## src/rtl/axi_tri_write_slave.sv

```systemverilog
// axi_tri_write_slave
// AXI4-Lite write-channel responder that gathers one triangle as six 32-bit
// words (offsets 0x00-0x14), then pushes the assembled 192-bit descriptor
// into the triangle FIFO. The write response is withheld until the FIFO
// accepts the descriptor, so FIFO backpressure reaches the host.
// Optional build macro: TRI_AREA_CHECK_EN rejects a zero inv_area (word 5)
// with SLVERR and does not push that descriptor.
//
// state  | meaning
// IDLE   | accepting AW and W independently until both are latched
// COMMIT | decode address, store word, pick error/push/response path
// PUSH   | tri_valid held until the FIFO takes the descriptor
// RESP   | axi_bvalid held until the master takes the response

module axi_tri_write_slave #(
    parameter int C_AXI_DATA_WIDTH = 32,
    parameter int C_AXI_ADDR_WIDTH = 5,
    parameter int TRI_WORDS        = 6
) (
    input  logic                                  axi_aclk,
    input  logic                                  axi_areset,
    input  logic [C_AXI_ADDR_WIDTH-1:0]           axi_awaddr,
    input  logic                                  axi_awvalid,
    output logic                                  axi_awready,
    input  logic [C_AXI_DATA_WIDTH-1:0]           axi_wdata,
    input  logic                                  axi_wvalid,
    output logic                                  axi_wready,
    output logic [1:0]                            axi_bresp,
    output logic                                  axi_bvalid,
    input  logic                                  axi_bready,
    output logic [TRI_WORDS*C_AXI_DATA_WIDTH-1:0] tri_data,
    output logic                                  tri_valid,
    input  logic                                  tri_ready,
    output logic [15:0]                           tri_count
);

    localparam logic [1:0] S_IDLE   = 2'd0;
    localparam logic [1:0] S_COMMIT = 2'd1;
    localparam logic [1:0] S_PUSH   = 2'd2;
    localparam logic [1:0] S_RESP   = 2'd3;

    localparam logic [1:0] RESP_OKAY   = 2'b00;
    localparam logic [1:0] RESP_SLVERR = 2'b10;

    localparam logic [2:0] LAST_IDX = 3'(TRI_WORDS - 1);

    logic [1:0]                            r_state;
    logic                                  r_aw_latched;
    logic                                  r_w_latched;
    logic [C_AXI_ADDR_WIDTH-1:0]           r_addr;
    logic [C_AXI_DATA_WIDTH-1:0]           r_wdata;
    logic [C_AXI_DATA_WIDTH-1:0]           r_word [TRI_WORDS];
    logic [TRI_WORDS*C_AXI_DATA_WIDTH-1:0] r_tri_data;
    logic [15:0]                           r_tri_count;
    logic [1:0]                            r_bresp;

    logic                                  w_aw_hs;
    logic                                  w_w_hs;
    logic [2:0]                            w_idx;
    logic                                  w_addr_err;
    logic [TRI_WORDS*C_AXI_DATA_WIDTH-1:0] w_tri_next;

    // Readies are forced low while reset is asserted, not just after it.
    assign axi_awready = !axi_areset && (r_state == S_IDLE) && !r_aw_latched;
    assign axi_wready  = !axi_areset && (r_state == S_IDLE) && !r_w_latched;

    assign w_aw_hs    = axi_awvalid && axi_awready;
    assign w_w_hs     = axi_wvalid && axi_wready;
    assign w_idx      = r_addr[4:2];
    assign w_addr_err = (r_addr[1:0] != 2'b00) || (w_idx > LAST_IDX);

    assign axi_bvalid = (r_state == S_RESP);
    assign axi_bresp  = r_bresp;
    assign tri_valid  = (r_state == S_PUSH);
    assign tri_data   = r_tri_data;
    assign tri_count  = r_tri_count;

    // Descriptor image with the incoming last word spliced over the stored one.
    always_comb begin
        w_tri_next = '0;
        for (int i = 0; i < TRI_WORDS; i++) begin
            if (i == TRI_WORDS - 1)
                w_tri_next[i*C_AXI_DATA_WIDTH +: C_AXI_DATA_WIDTH] = r_wdata;
            else
                w_tri_next[i*C_AXI_DATA_WIDTH +: C_AXI_DATA_WIDTH] = r_word[i];
        end
    end

    // Sequencer: latch AW/W, commit the word, push on the last word, respond.
    always_ff @(posedge axi_aclk or posedge axi_areset) begin
        if (axi_areset) begin
            r_state      <= S_IDLE;
            r_aw_latched <= 1'b0;
            r_w_latched  <= 1'b0;
            r_addr       <= '0;
            r_wdata      <= '0;
            r_tri_data   <= '0;
            r_tri_count  <= '0;
            r_bresp      <= RESP_OKAY;
            for (int i = 0; i < TRI_WORDS; i++)
                r_word[i] <= '0;
        end else begin
            case (r_state)
                S_IDLE: begin
                    if (w_aw_hs) begin
                        r_aw_latched <= 1'b1;
                        r_addr       <= axi_awaddr;
                    end
                    if (w_w_hs) begin
                        r_w_latched <= 1'b1;
                        r_wdata     <= axi_wdata;
                    end
                    if (r_aw_latched && r_w_latched)
                        r_state <= S_COMMIT;
                end
                S_COMMIT: begin
                    if (w_addr_err) begin
                        r_bresp <= RESP_SLVERR;
                        r_state <= S_RESP;
                    end else begin
                        r_word[w_idx] <= r_wdata;
                        r_bresp       <= RESP_OKAY;
                        if (w_idx == LAST_IDX) begin
`ifdef TRI_AREA_CHECK_EN
                            // Zero inv_area is a degenerate triangle: keep the
                            // word but never hand it to the rasterizer.
                            if (r_wdata == '0) begin
                                r_bresp <= RESP_SLVERR;
                                r_state <= S_RESP;
                            end else begin
                                r_tri_data <= w_tri_next;
                                r_state    <= S_PUSH;
                            end
`else
                            r_tri_data <= w_tri_next;
                            r_state    <= S_PUSH;
`endif
                        end else begin
                            r_state <= S_RESP;
                        end
                    end
                end
                S_PUSH: begin
                    if (tri_ready) begin
                        r_tri_count <= r_tri_count + 16'd1;
                        r_state     <= S_RESP;
                    end
                end
                S_RESP: begin
                    if (axi_bready) begin
                        r_aw_latched <= 1'b0;
                        r_w_latched  <= 1'b0;
                        r_state      <= S_IDLE;
                    end
                end
                default: r_state <= S_IDLE;
            endcase
        end
    end

endmodule

```

## config.mk

```make
export PLATFORM = asap7
export DESIGN_NAME = axi_tri_write_slave
export DESIGN_NICKNAME = d
export VERILOG_FILES = /design/src/rtl/axi_tri_write_slave.sv
export SDC_FILE = /design/constraint.sdc
export NUM_CORES = 1
export LEC_CHECK = 0
export BUFFER_PORTS_ARGS = -buffer_cell BUFx3_ASAP7_75t_R
export CORE_UTILIZATION = 55
export CORNER = BC
export CTS_CLUSTER_SIZE = 14
export DETAILED_ROUTE_END_ITERATION = 8
export GPL_TIMING_DRIVEN = 0
export PLACE_DENSITY_LB_ADDON = 0.08
export SYNTH_ARGS = -nofsm -noshare
export SYNTH_HDL_FRONTEND = slang
export SYNTH_SLANG_ARGS = --single-unit
```

## constraint.sdc

```tcl
# times in ps, capacitances in fF
create_clock -name axi_aclk -period 2670 [get_ports axi_aclk]
set_input_delay 667.5 -clock axi_aclk [delete_from_list [all_inputs] [get_ports axi_aclk]]
set_output_delay 667.5 -clock axi_aclk [all_outputs]
set_load 3 [all_outputs]
```

Word-level counts from Yosys, hierarchy flattened

Cells that the tools add are included.
Widths: inputs -> output; s select.

Bits in registers: 443
Input bits: 43
Output and inout bits: 214

$add $sub $neg: 1
Order comparisons: 3
Eq/ne operators: 9
Muxes and demuxes: 15
Bitwise gates (word level): 2
Reduce and logical (&&, ||, !) cells: 22

Operators with widths:

| kind                  | number |
|---|---|
| $bwmux 192            | 1 |
| $demux 32 s3          | 1 |
| $mux 32               | 1 |
| $add 16x1->16 const B | 1 |
| $reduce_and 3->1      | 4 |
| $mux 2                | 4 |
| $pmux 2 s4            | 1 |
| $reduce_and 2->1      | 4 |
| $logic_and 1x1->1     | 7 |
| $ne 2x1->1 const B    | 3 |
| $mux 1                | 5 |
| $eq 2x2->1 const B    | 2 |
| $ge 4x4->1 const B    | 1 |
| $lt 4x1->1 const B    | 1 |
| $ne 2x2->1 const B    | 2 |
| $not 3->4             | 1 |
| $pmux 1 s2            | 2 |
| $reduce_bool 2->1     | 2 |
| $eq 3x3->1 const B    | 1 |
| $gt 3x3->1 const B    | 1 |
| $logic_not 1->1       | 3 |
| $eq 2x1->1 const B    | 1 |
| $logic_not 2->1       | 1 |
| $logic_or 1x1->1      | 1 |
| $not 1->1             | 1 |

Longest topological paths before layout

Gate-level depths: netlist (run 1).

Depth after elaboration: 6
Mapped depth: 8

Worst setup path after synthesis (run 1)

No wires, ideal clock.

Kind: input-to-output
Start point: input axi_areset
End point: output axi_awready
Arrival: 1628.0 ps
Slack: 374.5 ps
Stages on the path: 2
Path buffers: 0
Path through: INVx1 > AND4x1

Cells in the longest elaborated chain, start to end: 3

Ends and longest elaborated chain:

| item                            | line | RTL |
|---|---|---|
| start, declared                 | 21   | `input logic axi_areset,` |
| $logic_not 1->1 (no line)       | --   |  |
| $logic_and 1x1->1 (2 in series) | 64   | `assign axi_awready = !axi_areset && (r_state == S_IDLE) && !r_aw_latched;` |
| end, declared                   | 24   | `output logic axi_awready,` |

Every way passes these cells.

Worst setup path in the final report (run 1)

Same ends and word-level chain as after synthesis.

==> results of run 1 <==
-- through the flow --
| stage | area, sq um | setup slack (ps) | power, uW | cells | util (%) |
|---|---|---|---|---|---|
| 2_1_floorplan | 288 | 375 | 406 | 2044 | - |
| 3_3_place_gp | 315 | 182 | 467 | 2461 | 65.1 |
| 3_5_place_dp | 318 | 1244 | 468 | 2469 | 65.6 |
| 4_1_cts | 330 | 1244 | 669 | 2508 | 68.1 |
| 5_1_grt | 330 | 1241 | 686 | 2508 | 68.1 |
| 6_report | 330 | 1245 | 669 | 2508 | 68.1 |
-- layer usage --
metal / vias to the layer above / wire [microns] / GRT usage [%]
M2: 10300 / 2130 / 31.0
M1: 6277 / - / -
M3: 1403 / 3170 / 26.8
M5: 2 / 165 / 2.26
M7: - / 0 / 0
M4: 189 / 823 / 3.82
M6: 0 / 0 / 0
-- flip-flops by register name (all words and copies together) (netlist names), 2 cells and up --
register / count
r_wdata: 32
r_word: 160
r_state: 2
r_addr: 5
tri_data: 192
tri_count: 16
-- cells in the mapped netlist --
library cell	n	share of area, %
AND2x2	74	2.4
AND3x1	257	8.3
AND4x1	2	0.076
AND4x2	1	0.043
AND5x1	1	0.043
AND5x2	1	0.11
AO21x1	1	0.032
AOI21x1	356	15
BUFx12f	23	2.2
BUFx2	82	2.2
BUFx3	21	0.68
BUFx4f	2	0.086
BUFx6f	23	1.2
DFFASRHQNx1	410	57
INVx1	220	3.6
INVx3	1	0.027
NAND2x1	42	1.4
NAND2x2	2	0.11
NAND3x1	1	0.059
NOR2x1	4	0.13
OA211x2	2	0.086
OA21x2	69	2.6
OA33x2	1	0.054
OAI21x1	1	0.043
OR2x2	2	0.065
OR3x1	8	0.26
OR4x1	10	0.38
OR5x1	2	0.086
TIEHIx1	1	0.016
TIELOx1	1	0.016
XNOR2x1	1	0.065
XNOR2x2	13	0.77
-- worst max-delay path, stage by stage --
cell    delay (ps)
BUFx3           13
INVx3           32
AND4x1          28
BUFx3           16
-- power by group through the flow --
stage | Clock [uW] | Sequential [uW] | Combinational (uW)
finish | 203 | 247 | 218
CTS | 204 | 247 | 218
global route | 211 | 249 | 226
detailed placement | 0 | 250 | 217
global placement | 0 | 254 | 214
floorplan | 0 | 249 | 157
-- cell type report --
cell class	instances	area [sq um]	area share [%]
buffer	151	17.4	5.29
clock buffer	36	10.8	3.28
clock inverter	3	0.875	0.265
inverter	221	9.72	2.95
multi-input combinational	851	87.7	26.6
sequential	410	155	47.2
tap	162	4.72	1.43
tie	411	18.0	5.46
timing repair buffer	263	24.9	7.55
-- cell families after synthesis --
group	after synthesis	synth area share, %
XOR/XNOR	14	0.836
buffers and inverters	372	10.0
other	2	0.0324
AND/OR/NAND/NOR	407	13.4
flip-flops	410	57.5
AO/OA/AOI/OAI	430	18.2
-- final timing paths --
kind	endpoint	slack, ps	depth (start not counted)
worst max-delay path	axi_awready	1245	4
worst min-delay path	r_word[137]	38	1
worst max register to register	tri_data[147]	2445	6
worst min register to register	r_word[137]	38	1
max in group asynchronous	tri_data[41]	1891	6
min in group asynchronous	tri_data[190]	614	2
==> flow_metrics.tcl, run 1 <==
set metrics [dict create \
    outcome "finished, final reports clean" \
    clk_latency_ps 72 \
    fin_nets 2387 \
    antennaDiodeCount 0 \
    cts_made_buffers 35 \
    core_area_sq_um 484 \
    hpwl_microns 4740 \
    max_freq_mhz 702 \
    die_y_microns 24.2 \
    synth_cells 1635 \
    drt_iter0_markers 425 \
    irDropWorstVdd_mv 0.791 \
    clk_path_buf_depth 3 \
    dr_total_vias 18100 \
    fillerInstances 2542 \
    min-delay-start "r_word[137]" \
    path_clk_slew_ps 9 \
    tns_ps 0 \
    cts_max_level 2 \
    wire_per_inst_microns 2.51 \
    hold_class "flip-flop to flip-flop" \
    maxSlewViolCount 0 \
    portBuffers 255 \
    skew_ps 8.02 \
    worst_setup_path_end_kind "output port" \
    maxCapViolCount 0 \
    yosys_warnings 1 \
    via_per_inst 7.23 \
    period_share_pct 53.4 \
    period_needed_ps 1425 \
    p_int_uw 419 \
    grt_max_degree 60 \
    yosysUniqueCellTypes 32 \
    ys_seq_area_share_pct 57.5 \
    power_switching_share_pct 37.3 \
    cts_resized 0 \
    power.net_switching_uw 250 \
    fin_hold_ws_ps 38.5 \
    area_growth_pct 21.9 \
    grt-ovfl-total 0 \
    worst_pin_slew_ps 113 \
    powerDensity_nw_per_um2 2030 \
    num_rows 81 \
    max_slew_margin_pct 64.7 \
    drt-total-wl_microns 6290 \
    place.gp.congestion 0.584 \
    cp-start-kind "primary input" \
    rsz0062_at_grt "no" \
    cts_setup_buffers 0 \
    seqPwrFrac_pct 37.0 \
    cts_tree "done" \
    antenna_left 0 \
    grt_pass1_vias 16200 \
    cts_hold_buf 0 \
    timing.rr.start "r_addr[1]" \
    cts-root-buf "BUFx8" \
    netlist_area_sq_um 270 \
    drc_errors 0 \
    grt_usage_pct 13.0 \
    setup_viol 0 \
    hold_violations 0 \
    cts_sinks 410 \
    cp_max_fo 32 \
    cp_data_required_time_ps 2003 \
    syn_area_per_cell_sq_um 0.165 \
    leakage_uw 0.167 \
    grt_pass1_wl_microns 9440 \
    pwr-share-clk_pct 30.4 \
    final_cell_mix "DFFASRHQNx1 (410), TIEHIx1 (410), AOI21x1 (356)" \
    die-width_microns 24.2 \
    critPathLaunch "axi_areset" \
    initial_core_util_pct 55.8 \
    synth_seq_cells 410 \
    drive_gt1_share_pct 26.4 \
    io_pins 257 \
    fp.dieArea_sq_um 584 \
    drtPass1Iterations 4 \
    worstSetupPathType "primary input to output port" \
    p_comb_share_pct 32.6 \
    crit_arrival_ps 758 \
]
No activity file was read; power rests on OpenSTA's default activity.
==> run 2, diff against run 1 <==
--- a/config.mk
+++ b/config.mk
@@ -5,8 +5,9 @@
 export SDC_FILE = /design/constraint.sdc
 export NUM_CORES = 1
 export LEC_CHECK = 0
+export ABC_AREA = 1
 export BUFFER_PORTS_ARGS = -buffer_cell BUFx3_ASAP7_75t_R
-export CORE_UTILIZATION = 55
+export CORE_UTILIZATION = 54
 export CORNER = BC
 export CTS_CLUSTER_SIZE = 14
 export DETAILED_ROUTE_END_ITERATION = 8
==> constraint.sdc (replaced) <==
# times in ps, capacitances in fF
create_clock -name axi_aclk -period 1270 [get_ports axi_aclk]
set_input_delay 317.5 -clock axi_aclk [delete_from_list [all_inputs] [get_ports axi_aclk]]
set_output_delay 317.5 -clock axi_aclk [all_outputs]
set_load 3 [all_outputs]
==> flow_metrics.tcl, run 2 <==
set metrics [dict create \
    cts_resized 0 \
    clk_path_buf_depth 3 \
    maxSlewViolCount 0 \
    grt_usage_pct 12.4 \
    final_cell_mix "INVx1 (416), DFFASRHQNx1 (410), TIEHIx1 (410)" \
    fp.dieArea_sq_um 641 \
    worst_setup_path_end_kind "output port" \
    synthTopCellsByArea "DFFASRHQNx1 (53%), NOR2x1 (8.6%), AOI21x1 (8.0%)" \
    worstSetupPathType "primary input to output port" \
    area_growth_pct 19.8 \
    max_freq_mhz 1190 \
    grt-ovfl-total 0 \
    hpwl_microns 4780 \
    use_m4_pct 3.83 \
    synth_top_cell_by_area "DFFASRHQNx1" \
    final_area_sq_um 352 \
    powerDensity_nw_per_um2 4100 \
    drt-total-wl_microns 6520 \
    initial_core_util_pct 54.4 \
    yosys_warnings 1 \
    grt_pass1_wl_microns 9930 \
    wire_per_inst_microns 2.28 \
    max_slew_margin_pct 14.9 \
    antenna_left 0 \
    grt_pass1_vias 17500 \
    fin_nets 2728 \
    synth_seq_cells 410 \
    drc_errors 0 \
    dr_total_vias 19000 \
    skew_ps 7.46 \
    ys_async_sr_fraction_pct 100 \
    fin_hold_ws_ps 32.1 \
    maxCapViolCount 0 \
    die-width_microns 25.3 \
    hold_violations 0 \
    portBuffers 255 \
    totalPowerFinal_uw 1440 \
    cts_tree "done" \
    clk_latency_ps 71 \
    cts_max_level 2 \
    antennaDiodeCount 0 \
    crit_arrival_ps 521 \
    place.gp.congestion 0.557 \
    worst_pin_slew_ps 272 \
    grt_busiest_layer "M2" \
    rsz0062_at_grt "no" \
    grt_max_degree 101 \
    synth_cells 1980 \
    via_per_inst 6.65 \
    use_m2_pct 29.3 \
    cts_sinks 410 \
    crit_chain "BUFx3, INVx6, BUFx16f, AND4x1, BUFx3" \
    multi_input_area_sq_um 111 \
    num_rows 86 \
    drive_gt1_share_pct 16.2 \
    yosys.area.top_type_share_pct 52.9 \
    path_buf_inv 4 \
    outcome "finished, final reports clean" \
    cts_hold_buf 0 \
    synth_flop_cell "DFFASRHQNx1" \
    cts_setup_buffers 0 \
    leakage_uw 0.168 \
    io_pins 257 \
    ys_seq_area_share_pct 52.9 \
    cpMostUsedCell "BUFx3" \
    cp_data_required_time_ps 953 \
    yosysMostFrequentCell "INVx1" \
    netlist_area_sq_um 294 \
    period_needed_ps 839 \
    largest_reg_flops 192 \
    fillerInstances 2947 \
    cp_max_fo 82 \
    layout_commonest_cell "INVx1" \
    irDropWorstVdd_mv 1.62 \
    die_y_microns 25.3 \
    critical_path.max_stage_delay_ps 46 \
    yosysUniqueCellTypes 24 \
    cts-root-buf "BUFx8" \
    cp-start-kind "primary input" \
    drt_iter0_markers 403 \
    cpMaxStageDelayCell "AND4x1" \
    cts_made_buffers 35 \
    synthTopCellsByCount "INVx1 (417), DFFASRHQNx1 (410), NOR2x1 (289)" \
    drtPass1Iterations 4 \
    grtUsagem3_pct 25.6 \
    postLayoutCoreUtil_pct 65.1 \
    hold_class "flip-flop to flip-flop" \
    post_dp_cell_area_sq_um 340 \
    seq_area_sq_um 155 \
    critPathTopFamily "buffers and inverters" \
    syn_area_per_cell_sq_um 0.148 \
    period_share_pct 66.0 \
    path_clk_slew_ps 11 \
    core_area_sq_um 540 \
    setup_viol 0 \
]
==> run 2: changes by cell type after synthesis, moves of 23 or more <==
cell	previous run	this run
BUFx12f	23	0
NOR3x1	0	99
OAI21x1	1	194
NAND2x1	42	217
AND2x2	74	7
AND3x1	257	1
NOR2x1	4	289
AOI21x1	356	202
INVx1	220	417
OA21x2	69	2
==> run 2: final timing paths <==
kind	start	to	slack, ps	depth (start not counted)
worst max-delay path	axi_areset	axi_awready	431	5
worst min-delay path	r_word[34]	tri_data[130]	32	1
worst min register to register	r_word[34]	tri_data[130]	32	1
min in group asynchronous	axi_areset	tri_data[117]	253	2
worst max register to register	r_addr[3]	tri_data[161]	1008	9
max in group asynchronous	axi_areset	r_word[160]	834	4
==> run 2: final cells by class <==
class                   instances  area share, %
plain buffers                 112           2.57
tie cells                     411           5.11
multi-input cells            1036           31.5
flip-flops and latches        410           44.2
repair buffers                259           6.71
inverters                     420           5.25
well taps                     172           1.43
clock inverters                 1         0.0995
clock buffers                  37           3.17
==> run 2: power by group <==
| part | leakage, uW | internal (uW) | switching [uW] | total (uW) |
|---|---|---|---|---|
| logic | 0.114 | 130 | 345 | 475 |
| registers | 0.0422 | 458 | 81.3 | 539 |
| clock network | 0.0113 | 247 | 181 | 428 |
==> run 2: stage by stage <==
stage	TNS [ps]	instances	setup WS, ps
after floorplan	0	2389	83.8
after global placement	-151	2816	-75.7
after detailed placement	0	2820	469
after CTS	0	2858	463
after global routing	0	2858	431
final	0	2858	431
==> run 2: metal layers <==
| metal | routed length [microns] | part of all wire (%) |
|---|---|---|
| M6 | 0 | 0 |
| M5 | 154 | 2.4 |
| M3 | 3300 | 51 |
| M4 | 719 | 11 |
| M7 | 0 | 0 |
| M2 | 2340 | 36 |
==> run 2: logic make-up after synthesis <==
| logic type | Yosys count | share of synthesized area [%] |
|---|---|---|
| AO/OA/AOI/OAI | 403 | 15.9 |
| flip-flops | 410 | 52.9 |
| other | 2 | 0.0298 |
| buffers and inverters | 532 | 9.35 |
| AND/OR/NAND/NOR | 624 | 21.3 |
| XOR/XNOR | 9 | 0.491 |
==> run 2: worst register-to-register path, stage by stage, from the launching register on <==
cell         delay, ps
DFFASRHQNx1         56
INVx1               19
NOR2x2              20
NAND2x1             15
NOR2x1              12
NAND2x1             24
BUFx2               37
BUFx3               35
NAND2x1             19
OAI21x1              7
==> run 3, diff against run 2 <==
--- a/config.mk
+++ b/config.mk
@@ -5,9 +5,9 @@
 export SDC_FILE = /design/constraint.sdc
 export NUM_CORES = 1
 export LEC_CHECK = 0
-export ABC_AREA = 1
+export ABC_AREA = 0
 export BUFFER_PORTS_ARGS = -buffer_cell BUFx3_ASAP7_75t_R
-export CORE_UTILIZATION = 54
+export CORE_UTILIZATION = 53
 export CORNER = BC
 export CTS_CLUSTER_SIZE = 14
 export DETAILED_ROUTE_END_ITERATION = 8
==> constraint.sdc (replaced) <==
# times in ps, capacitances in fF
create_clock -name axi_aclk -period 720 [get_ports axi_aclk]
set_input_delay 180 -clock axi_aclk [delete_from_list [all_inputs] [get_ports axi_aclk]]
set_output_delay 180 -clock axi_aclk [all_outputs]
set_load 3 [all_outputs]
==> flow_metrics.tcl, run 3 (synthesized netlist as in run 1, its figures left out) <==
set metrics [dict create \
    irDropWorstVdd_mv 3.75 \
    crit_end "axi_wready" \
    cts_resized 0 \
    largest_reg_flops 192 \
    final_cell_mix "DFFASRHQNx1 (410), TIEHIx1 (410), AOI21x1 (356)" \
    clk_latency_ps 70 \
    fin_nets 2382 \
    outcome "finished, final reports clean" \
    fp.dieArea_sq_um 604 \
    hold_violations 0 \
    cts_max_level 2 \
    timing.rr.start "r_addr[1]" \
    cpMostUsedCell "BUFx3" \
    drt-total-wl_microns 6330 \
    worst_pin_slew_ps 297 \
    r2r_slack_ps 496 \
    maxCapViolCount 0 \
    place.gp.congestion 0.576 \
    clk_path_buf_depth 3 \
    critical_path.max_stage_delay_ps 27 \
    portBuffers 255 \
    grt_pass1_vias 16400 \
    powerDensity_nw_per_um2 7540 \
    cts_setup_buffers 0 \
    worst_setup_path_end_kind "output port" \
    cpMaxStageDelayCell "AND4x1" \
    maxSlewViolCount 0 \
    wire_per_inst_microns 2.53 \
    dr_total_vias 18100 \
    max_slew_margin_pct 7.15 \
    hold_class "flip-flop to flip-flop" \
    ff2ff_path_depth 6 \
    drt_iter0_markers 408 \
    area_growth_pct 21.4 \
    worstSetupPathType "primary input to output port" \
    drive_gt1_share_pct 26.2 \
    rsz0062_at_grt "no" \
    drc_errors 0 \
    cp-start-kind "primary input" \
    core_area_sq_um 505 \
    postLayoutCoreUtil_pct 65.0 \
    io_pins 257 \
    grt_usage_pct 12.5 \
    grt_pass1_wl_microns 9530 \
    crit_arrival_ps 294 \
    period_share_pct 65.8 \
    cp_data_required_time_ps 540 \
    max_freq_mhz 2110 \
    crit_chain "BUFx3, INVx11, BUFx16f, AND4x1, BUFx3" \
    period_needed_ps 474 \
    num_rows 83 \
    antenna_left 0 \
    setup_viol 0 \
    antennaDiodeCount 0 \
    path_clk_slew_ps 10 \
    cp_max_fo 96 \
    leakage_uw 0.166 \
    grt_max_degree 141 \
    cts_hold_buf 0 \
    via_per_inst 7.20 \
    drtPass1Iterations 4 \
    die-width_microns 24.6 \
    cts_sinks 410 \
    cts-root-buf "BUFx8" \
    min-delay-start "r_word[156]" \
    skew_ps 7.41 \
    die_y_microns 24.6 \
    initial_core_util_pct 53.6 \
    tns_ps 0 \
    hpwl_microns 4730 \
    critPathLaunch "axi_areset" \
    grt-ovfl-total 0 \
    cts_tree "done" \
    cts_made_buffers 35 \
    reg2reg_to "tri_data[148]" \
]
run 3: changes by cell type in the layout (fill, tap and decap cells not counted), moves of 154 or more:
cell     delta
NOR2x1    -285
AND3x1    +256
INVx1     -197
OAI21x1   -193
NAND2x1   -175
AOI21x1   +154
run 3: cell type report:
type                       instances  area [sq um]
fill                            2672           176
sequential                       410           155
inverter                         221          9.84
multi-input combinational        851          87.7
clock buffer                      37          11.1
buffer                           151          17.4
tap                              166          4.84
clock inverter                     1         0.350
tie                              411          18.0
timing repair buffer             258          23.5
run 3: worst min path at each step:
| stage | endpoint | slack (ps) | cells past startpoint |
|---|---|---|---|
| detailed placement | r_word[156] | 39 | 1 |
| CTS | r_word[156] | 39 | 1 |
| floorplan | r_word[133] | 37 | 1 |
| global route | r_word[143] | 40 | 1 |
| finish | r_word[156] | 38 | 1 |
| global placement | r_word[156] | 38 | 1 |
run 3: stage by stage:
stage	setup slack [ps]	hold WS [ps]	total power, uW	instances	cell area (sq um)
final	246	38.5	2470	2506	328
after global placement	-57.6	38.4	1720	2465	315
after detailed placement	242	38.7	1730	2468	317
after global routing	239	39.7	2540	2506	328
after floorplan	13.3	37.2	1500	2044	288
after CTS	242	38.9	2480	2506	328
run 3: report_power, final:
part,switching [uW],total [uW],internal [uW]
sequential,108,918,810
clock,315,750,436
combinational,493,806,313
run 3: per-layer routing:
layer	routed length (microns)	part of all wire (%)	track usage [%]
M2	2250	35	29.6
M3	3220	51	26.2
M4	703	11	3.51
M5	161	2.5	2.22
M6	0	0	0
M7	0	0	0
run 3: worst max-delay path: cells and delay by family:
kind                   cells  cell delay, ps
buffers and inverters      4              72
and+or+nand+nor            1              27
